File: src/rtl/alu_issue_stage.sv
// alu_issue_stage: ID/EX register ahead of the 32-bit ALU; decodes ALUctl and selects operand B.
// Latency: 1 cycle from accept (in_valid && in_ready) to out_valid.
// Backpressure: single-entry; in_ready = !flush && (!out_valid || out_ready), so full throughput.
//
// Ports:
//   clk, rst_n                      clock, asynchronous active-low reset
//   in_valid / in_ready             upstream handshake
//   alu_op, funct, rs_data, rt_data, imm, alu_src   decoded instruction fields
//   flush                           kills the held entry and blocks the offered one
//   out_valid / out_ready           downstream handshake
//   ALUctl, A, B, illegal           registered ALU control, operands and unsupported-op flag
//   issue_count                     (only with ALU_ISSUE_PERF_CNT_EN) saturating count of legal consumes
//
// Optional feature macro: ALU_ISSUE_PERF_CNT_EN
module alu_issue_stage #(
  parameter int DATA_W = 32,
  parameter int IMM_W  = 16
) (
  input  logic              clk,
  input  logic              rst_n,
  input  logic              in_valid,
  output logic              in_ready,
  input  logic [1:0]        alu_op,
  input  logic [5:0]        funct,
  input  logic [DATA_W-1:0] rs_data,
  input  logic [DATA_W-1:0] rt_data,
  input  logic [IMM_W-1:0]  imm,
  input  logic              alu_src,
  input  logic              flush,
  output logic              out_valid,
  input  logic              out_ready,
  output logic [3:0]        ALUctl,
  output logic [DATA_W-1:0] A,
  output logic [DATA_W-1:0] B,
`ifdef ALU_ISSUE_PERF_CNT_EN
  output logic [31:0]       issue_count,
`endif
  output logic              illegal
);

  localparam logic [3:0] CTL_AND = 4'd0;
  localparam logic [3:0] CTL_OR  = 4'd1;
  localparam logic [3:0] CTL_ADD = 4'd2;
  localparam logic [3:0] CTL_SUB = 4'd6;
  localparam logic [3:0] CTL_SLT = 4'd7;
  localparam logic [3:0] CTL_NOR = 4'd12;
  // Code 15 forces the ALU output to zero, so an unsupported op is harmless downstream.
  localparam logic [3:0] CTL_BAD = 4'd15;

  logic              accept;
  logic [3:0]        dec_ctl;
  logic              dec_illegal;
  logic [DATA_W-1:0] b_sel;

  assign in_ready = !flush && (!out_valid || out_ready);
  assign accept   = in_valid && in_ready;

  always_comb begin
    dec_ctl     = CTL_BAD;
    dec_illegal = 1'b1;
    case (alu_op)
      2'b00: begin dec_ctl = CTL_ADD; dec_illegal = 1'b0; end
      2'b01: begin dec_ctl = CTL_SUB; dec_illegal = 1'b0; end
      2'b10: begin
        dec_illegal = 1'b0;
        case (funct)
          6'b100000: dec_ctl = CTL_ADD;
          6'b100010: dec_ctl = CTL_SUB;
          6'b100100: dec_ctl = CTL_AND;
          6'b100101: dec_ctl = CTL_OR;
          6'b100111: dec_ctl = CTL_NOR;
          6'b101010: dec_ctl = CTL_SLT;
          default: begin dec_ctl = CTL_BAD; dec_illegal = 1'b1; end
        endcase
      end
      default: begin dec_ctl = CTL_BAD; dec_illegal = 1'b1; end
    endcase
  end

  assign b_sel = alu_src ? {{(DATA_W-IMM_W){imm[IMM_W-1]}}, imm} : rt_data;

  // Flush wins over accept and hold; it clears only the valid and illegal flags so the
  // data registers never change without an accept.
  always_ff @(posedge clk or negedge rst_n) begin
    if (!rst_n) begin
      out_valid <= 1'b0;
      illegal   <= 1'b0;
      ALUctl    <= '0;
      A         <= '0;
      B         <= '0;
    end else if (flush) begin
      out_valid <= 1'b0;
      illegal   <= 1'b0;
    end else if (accept) begin
      out_valid <= 1'b1;
      illegal   <= dec_illegal;
      ALUctl    <= dec_ctl;
      A         <= rs_data;
      B         <= b_sel;
    end else if (out_valid && out_ready) begin
      out_valid <= 1'b0;
    end
  end

`ifdef ALU_ISSUE_PERF_CNT_EN
  // Counts every handshake completion of a legal entry; sticks at all-ones.
  always_ff @(posedge clk or negedge rst_n) begin
    if (!rst_n) begin
      issue_count <= '0;
    end else if (out_valid && out_ready && !illegal && (issue_count != 32'hFFFF_FFFF)) begin
      issue_count <= issue_count + 32'd1;
    end
  end
`endif

endmodule

File: config.mk
export PLATFORM = asap7
export DESIGN_NAME = alu_issue_stage
export DESIGN_NICKNAME = d
export VERILOG_FILES = /design/src/rtl/alu_issue_stage.sv
export SDC_FILE = /design/constraint.sdc
export NUM_CORES = 1
export LEC_CHECK = 0
export BUFFER_PORTS_ARGS = -buffer_cell BUFx2_ASAP7_75t_R
export CAP_MARGIN = 20
export CORE_AREA = 2.5 2.5 15.7 15.9
export CORNER = WC
export DETAILED_ROUTE_END_ITERATION = 16
export DIE_AREA = 0 0 18.2 18.4
export GPL_TIMING_DRIVEN = 0
export HOLD_SLACK_MARGIN = 12.0
export PLACE_DENSITY_LB_ADDON = 0.15
export SLEW_MARGIN = 20
export SYNTH_ARGS = -nofsm -noshare
export SYNTH_HDL_FRONTEND = slang
export SYNTH_SLANG_ARGS = --single-unit
File: constraint.sdc
# times in ps, capacitances in fF
create_clock -name clk -period 430 [get_ports clk]
set_clock_uncertainty 5 [all_clocks]
set_input_delay 21.5 -clock clk [delete_from_list [all_inputs] [get_ports clk]]
set_output_delay 21.5 -clock clk [all_outputs]
set_load 5 [all_outputs]
# ---- Yosys cells after proc, flatten, opt, wreduce, memory -nomap -nowiden
# Cells that the tools add are included.
dict set report classes {
  n_reduce_logical 12
  n_bitwise 1
  muxes 10
  eq_ne 8
}
# op n
set op_table {}
lappend op_table {{6-bit == test (second input constant)} 6}
lappend op_table {{32-bit 2-to-1 mux} 1}
lappend op_table {{4-bit one-hot mux with 6 select lines} 1}
lappend op_table {{4-bit one-hot mux with 3 select lines} 1}
lappend op_table {{1-bit 2-to-1 mux} 6}
lappend op_table {{6-bit OR reduction} 1}
lappend op_table {{1-bit logical AND} 3}
lappend op_table {{3-bit nonzero test} 1}
lappend op_table {{2-bit by 1-bit == test with 1-bit output (second input constant)} 1}
lappend op_table {{2-bit == test (second input constant)} 1}
lappend op_table {{1-bit zero test} 2}
lappend op_table {{2-bit zero test} 1}
lappend op_table {{1-bit one-hot mux with 2 select lines} 1}
lappend op_table {{2-bit AND reduction} 1}
lappend op_table {{2-bit nonzero test} 1}
lappend op_table {{2-bit OR reduction} 1}
lappend op_table {{1-bit logical OR} 1}
lappend op_table {{1-bit inverter} 1}
dict set report totals {
  reg_bits 70
  input_bits 94
  out_inout_bits 71
  elab_cells 36
}

# ---- Longest topological paths before layout
# Gate-level depths: netlist of run 1.
dict set report depth {
  word_depth 6
  ltp_mapped 7
  depth_no_buf 5
}

# ---- Least setup slack after synthesis of run 1
# Ideal clock, no wire load.
dict set report synth_timing {
  path_type {reg-to-reg}
  start {reg out_valid}
  end {reg B[10]}
  period_less_slack_ps 356.2
  slack_ps 73.8
  stages_incl_launch_ff 7
  arrival_ps 314.0
  setup_ps 37.1
  path_buffers 2
  path_cell_list {DFFASRHQNx1 > NOR2x1 > NOR2x1 > NAND2x1 > BUFx3 > BUFx6f > AOI21x1}
}
dict set report synth_via {
  elab_chain_cells 5
}
# item line
set synth_rtl {}
lappend synth_rtl {{from (decl)} 30} ;# output logic out_valid,
lappend synth_rtl {{from (signal assigned)} 86} ;# out_valid <= 1'b0;
lappend synth_rtl {{from (signal assigned)} 92} ;# out_valid <= 1'b0;
lappend synth_rtl {{from (signal assigned)} 95} ;# out_valid <= 1'b1;
lappend synth_rtl {{1-bit zero test} 55} ;# assign in_ready = !flush && (!out_valid || out_ready);
lappend synth_rtl {{1-bit logical OR} 55}
lappend synth_rtl {{1-bit logical AND} 55}
lappend synth_rtl {{net in_ready} 22} ;# output logic in_ready,
lappend synth_rtl {{1-bit logical AND} 56} ;# assign accept = in_valid && in_ready;
lappend synth_rtl {{2-bit AND reduction (no source line)} n/a}
lappend synth_rtl {{to (signal assigned)} 99} ;# B <= b_sel;
lappend synth_rtl {{to (decl)} 34} ;# output logic [DATA_W-1:0] B,
# The timed path passes the listed nets, and every way through them passes these cells.
# A chain may end at the register's enable or synchronous reset.

# ---- Worst setup path in the final report of run 1
dict set report layout_timing {
  start {reg out_valid}
  end {reg B[14]}
}
dict set report layout_via {
  elab_chain_cells 5
}
# item line
set layout_rtl {}
lappend layout_rtl {{1-bit zero test} 55}
lappend layout_rtl {{1-bit logical OR} 55}
lappend layout_rtl {{1-bit logical AND} 55}
lappend layout_rtl {{1-bit logical AND} 56}
lappend layout_rtl {{2-bit AND reduction (no source line)} n/a}
# Every way passes these cells.

==> impl_metrics.ini, run 1 <==
[place]
portBuffers = 164
post-place-ws_ps = 78.7
dp_cells = 708
hpwl_mm = 1.25
gp_congestion = 0.549

[timing]
finalSetupViolCount = 0
period_needed_ps = 409
setup_ws_ps = 20.9
max_slew_margin_pct = 66.6
finalHoldViolations = 0
grt_setup_unrepaired = no
max_freq_mhz = 2440
finalMaxSlewViolations = 0
finalCritPeriodShare_pct = 95.1
fin_setup_tns_ps = 0
worst_slew_pin_slew_ps = 107

[clock_network]
cts-buffers-inserted = 9
clock-root-buffer = BUFx4
cts_htree_levels = 3
clk_pin_slew_worst_paths_ps = 32
clkSinkCount = 70
clk_path_buf_depth = 2
insertion_delay_ps = 90
cts_tree = built
cts_resized = 0

[pwr]
power_switching_share_pct = 35.9
ir_worst_vdd_v = 0.00142
leakage_nw = 892
p_seq_share_pct = 37.4
p_int_w = 0.000290
switching_power_w = 0.000163
powerDensity_nw_per_um2 = 5330
comb_power_share_pct = 38.8
power.share.clock_pct = 23.8

[setup_path]
r2r_end = B[14]$_DFFE_PN0P_
crit_start = out_valid$_DFFE_PN0P_
reg2reg_setup_slack_ps = 21
path_max_fanout = 10
end_kind = register
crit_path_end = B[14]$_DFFE_PN0P_
critical_path_required_ps = 486
worstSetupPathType = reg -> reg
worst_setup_path_start_kind = register
reg2reg_from = out_valid$_DFFE_PN0P_
cpMaxStageDelayCell = DFFASRHQNx1
crit_chain = OA211x2 -> BUFx6f -> BUFx4f -> OA211x2 -> BUFx2 -> AOI21x1 -> BUFx2
cp_slowest_stage_delay_ps = 109
worst_r2r_path_depth = 7
arrival_ps = 465

[global_routing]
grt_usage_pct = 5.95
grt_max_degree = 31
grt_first_pass_wirelength_mm = 2.49
grt_overflow = 0
grt_pass1_vias = 4784

[yosys]
ys_types = 22
netlist_area_um2 = 51.2
ys_seq_area_share_pct = 51.9
ys_seq_elements = 70
synthesis.instances = 377
synth.avg_cell_area_um2 = 0.136
synth_warnings = 1

[die]
core_um2 = 170
die_area_um2 = 335
io-pin-count = 165
start_util_pct = 30.1
die_y_um = 18.4
die_width_um = 18.2
placementRows = 48

[finish]
final_cells = 912
drive_gt1_share_pct = 57.2
multi_input_area_um2 = 17.6
insertedDiodeCount = 0
mostFrequentLayoutCells = BUFx2 (363), INVx1 (108), DFFASRHQNx1 (70), TIEHIx1 (70), AOI21x1 (35)
regArea_um2 = 26.5
fillers = 967
fin_nets = 905
area_growth_pct = 66.3
layout_commonest_cell = BUFx2

[route]
drt_iter0_drc = 112
drt-pass1-iter-count = 4
drt.antenna.violating_nets = 0
wl_per_cell_um = 1.81
vias = 4867
drc_errors = 0
vias_per_cell = 5.34
wl_mm = 1.65

[status]
status = finished, final reports clean

[min_path]
hold_path.class = in -> reg

[job]
maxCapViolCount = 0
-- power groups by stage --
stage / logic (W) / clock network, W / registers [W]
after floorplan: 0.0000982 / 0 / 0.000172
after global placement: 0.000150 / 0 / 0.000173
after detailed placement: 0.000152 / 0 / 0.000173
after CTS: 0.000172 / 0.000111 / 0.000170
after global routing: 0.000186 / 0.000117 / 0.000171
final: 0.000176 / 0.000108 / 0.000170
-- logic make-up (layout without fill, tap and decap cells) --
group	count (synthesis)	count (layout)	share of synthesized area, %
and+or+nand+nor	62	62	10.6
buffers and inverters	131	501	13.6
DFF	70	70	51.9
AOI/OAI and AO/OA	113	113	23.9
other	1	70	0.0855
-- synth_stat cells, drive strengths merged --
master | n | area (µm²)
OR3 | 2 | 0.175
AND2 | 34 | 2.97
OA211 | 34 | 3.97
NOR2 | 4 | 0.350
AO22 | 1 | 0.146
AO21 | 33 | 2.89
AND3 | 2 | 0.175
AND4 | 1 | 0.102
OA21 | 5 | 0.510
OAI21 | 2 | 0.233
TIEHI | 1 | 0.0437
INV | 109 | 4.78
DFFASRHQN | 70 | 26.5
BUF | 22 | 2.16
AO32 | 2 | 0.233
NAND2 | 19 | 1.66
AOI21 | 35 | 4.08
OAI22 | 1 | 0.146
-- layer usage --
| metal | routed length (µm) | vias to the layer above | GRT usage (%) |
|---|---|---|---|
| M6 | 0 | 0 | 0 |
| M5 | 149 | 0 | 3.81 |
| M3 | 758 | 256 | 11.3 |
| M4 | 189 | 114 | 3.35 |
| M2 | 554 | 2538 | 11.0 |
| M1 | - | 1959 | - |
| M7 | 0 | - | 0 |
-- registers in the layout (all words and copies together), names as in the netlist --
signal     count
A             32
ALUctl         4
B             32
illegal        1
out_valid      1
-- how the worst min path moves through the flow --
stage                             to  cells past startpoint  slack, ps   startpoint
2_1_floorplan  ALUctl[0]$_DFFE_PN0P_                      0        -12        rst_n
3_3_place_gp   out_valid$_DFFE_PN0P_                      3         58        flush
3_5_place_dp        B[8]$_DFFE_PN0P_                      1         30        rst_n
4_1_cts            B[29]$_DFFE_PN0P_                      4        -24  rt_data[29]
5_1_grt            B[31]$_DFFE_PN0P_                      4         16      imm[15]
6_report           B[17]$_DFFE_PN0P_                      4         16      imm[15]
-- worst max-delay path, delay by kind of cell, from the launching register on --
family / cells / cell delay [ps]
AO/OA/AOI/OAI: 3 / 132
buffers and inverters: 4 / 132
flip-flops: 1 / 109
-- stage by stage --
stage / hold slack [ps] / total power, W / area [µm²] / utilization [%]
floorplan: -11.7 / 0.000270 / 54.2 / -
global placement: 58.2 / 0.000323 / 68.9 / 40.5
detailed placement: 29.7 / 0.000325 / 69.6 / 40.9
CTS: -24.1 / 0.000453 / 82.1 / 48.3
global route: 16.0 / 0.000474 / 85.1 / 50.0
finish: 16.0 / 0.000454 / 85.1 / 50.0
-- final cells by class --
cell class                      count  area share [%]
Inverter                          109            5.62
Clock buffer                       14            1.94
Timing Repair Buffer              354            30.9
Tap cell                           96            3.29
Clock inverter                      2           0.171
Tie cell                           70            3.60
Sequential cell                    70            31.2
Buffer                             22            2.54
Multi-Input combinational cell    175            20.7
-- what timing repair did --
item / in CTS / in global routing
endpoints found under the hold margin: 140 / 15
setup buffers: 0 / 0
hold buffers: 147 / 41
Note: power is estimated with default switching activity, not from simulation.
==> run 2: changes to the inputs <==
CORE_AREA = 2.5 2.5 17 17.2   (was 2.5 2.5 15.7 15.9)
DIE_AREA = 0 0 19.5 19.7   (was 0 0 18.2 18.4)
==> run 2 against run 1 <==
Net effect:
- clock power about the same
- core utilization decreased by 8.9 points
- combinational power is essentially flat
- register-to-register slack is essentially flat
- first-iteration DRC count shrank 62%
- final cell count up 0.33%
- largest power group unchanged
==> impl_metrics.ini, run 2 (synthesized netlist as in run 1, its figures left out) <==
[route]
drc_errors = 0
drt-pass1-iter-count = 4
drt.antenna.violating_nets = 0
vias_per_cell = 5.30
drt_iter0_drc = 43
vias = 4851
wl_per_cell_um = 1.83
wl_mm = 1.68

[clock_network]
clk_pin_slew_worst_paths_ps = 37
postCtsSetupBuffers = 0
clkSinkCount = 70
clk_path_buf_depth = 2
cts_htree_levels = 3
insertion_delay_ps = 91
cts-buffers-inserted = 9
hold_buffers = 148
cts_tree = built
clock-root-buffer = BUFx4
cts_resized = 0

[finish]
area_growth_pct = 65.8
insertedDiodeCount = 0
regArea_um2 = 26.5
multi_input_area_um2 = 17.6
fillers = 1133
layout_commonest_cell = BUFx2
fin_nets = 898
drive_gt1_share_pct = 56.9
utilization_pct = 41.1
top_regs = A (32), B (32), ALUctl (4)
mostFrequentLayoutCells = BUFx2 (355), INVx1 (108), DFFASRHQNx1 (70), TIEHIx1 (70), AOI21x1 (35)

[global_routing]
grt_usage_pct = 5.19
grt_first_pass_wirelength_mm = 2.52
grt_pass1_vias = 4788
grt_max_degree = 30
grt_overflow = 0

[min_path]
worstHoldStart = imm[15]
min_to = B[15]$_DFFE_PN0P_
hold_path_depth = 4
hold_path.class = in -> reg

[timing]
max_freq_mhz = 2450
fin_setup_tns_ps = 0
period_needed_ps = 408
max_slew_margin_pct = 51.3
finalHoldViolations = 0
grt_setup_unrepaired = no
finalCritPeriodShare_pct = 94.9
finalSetupViolCount = 0
setup_ws_ps = 22.0
worst_slew_pin_slew_ps = 156
holdWs_ps = 17.1
finalMaxSlewViolations = 0

[setup_path]
worst_setup_path_start_kind = register
cp_slowest_stage_delay_ps = 109
crit_chain = OA211x2 -> BUFx6f -> BUFx4f -> OA211x2 -> BUFx2 -> AOI21x1 -> BUFx2
arrival_ps = 467
critical_path_required_ps = 489
cpMaxStageDelayCell = DFFASRHQNx1
path_max_fanout = 10
worstSetupPathType = reg -> reg
reg2reg_from = out_valid$_DFFE_PN0P_
r2r_end = B[12]$_DFFE_PN0P_
end_kind = register
crit_family = buffers and inverters
reg2reg_setup_slack_ps = 22
cp.buffers_inverters = 4
worst_r2r_path_depth = 7

[pwr]
ir_worst_vdd_v = 0.00150
leakage_nw = 878
powerDensity_nw_per_um2 = 5310

[place]
gp_congestion = 0.524
post-place-ws_ps = 77.4
portBuffers = 164
hpwl_mm = 1.29

[die]
die_width_um = 19.5
die_area_um2 = 384
start_util_pct = 24.8
core_um2 = 206
placementRows = 53
die_y_um = 19.7
io-pin-count = 165

[status]
status = finished, final reports clean

[job]
maxCapViolCount = 0
[run 2: changes by cell type in the layout (fill, tap and decap cells not counted)]
cell,change
INVx4,+2
INVx5,+1
BUFx10,-1
BUFx2,-8
INVx3,-1
[run 2: cell type report]
| type | count | area share [%] |
|---|---|---|
| sequential | 70 | 31.3 |
| timing repair buffer | 347 | 30.4 |
| multi-input combinational | 175 | 20.8 |
| inverter | 109 | 5.64 |
| tap | 106 | 3.64 |
| tie | 70 | 3.61 |
| buffer | 22 | 2.54 |
| clock buffer | 12 | 1.62 |
| clock inverter | 4 | 0.413 |
[run 2: report_power, final]
| group | switching [W] | internal [W] | leakage (nW) | total (W) |
|---|---|---|---|---|
| clock network | 0.0000563 | 0.0000487 | 29.0 | 0.000105 |
| registers | 0.0000124 | 0.000157 | 173 | 0.000170 |
| logic | 0.0000981 | 0.0000767 | 676 | 0.000176 |
| total | 0.000167 | 0.000282 | 878 | 0.000450 |
[run 2: metrics by stage]
step | cell area (µm²) | power (W) | instances
finish | 84.8 | 0.000450 | 915
global route | 84.8 | 0.000470 | 915
CTS | 82.4 | 0.000452 | 882
detailed placement | 69.9 | 0.000325 | 718
floorplan | 54.2 | 0.000270 | 446
global placement | 69.2 | 0.000324 | 716
[run 2: metal layers]
metal | global-route usage (%) | routed length, µm | vias to the layer above
M4 | 2.55 | 161 | 103
M5 | 3.14 | 138 | 0
M1 | - | - | 1945
M7 | 0 | 0 | -
M3 | 10.4 | 791 | 265
M6 | 0 | 0 | 0
M2 | 9.43 | 587 | 2538
[run 2: worst max path at each step]
stage,cells after the start,endpoint,start,slack [ps]
after global placement,5,B[0]$_DFFE_PN0P_,out_valid$_DFFE_PN0P_,81
final,7,B[12]$_DFFE_PN0P_,out_valid$_DFFE_PN0P_,22
after detailed placement,5,B[28]$_DFFE_PN0P_,out_valid$_DFFE_PN0P_,77
after floorplan,6,B[10]$_DFFE_PN0P_,out_valid$_DFFE_PN0P_,74
after global routing,7,B[0]$_DFFE_PN0P_,out_valid$_DFFE_PN0P_,10
after CTS,7,B[10]$_DFFE_PN0P_,out_valid$_DFFE_PN0P_,21
[run 2: tightest hold or removal path, cell delays in order]
cell and delay, ps:
BUFx2 24, NAND2x1 40, OA211x2 44, AOI21x1 11
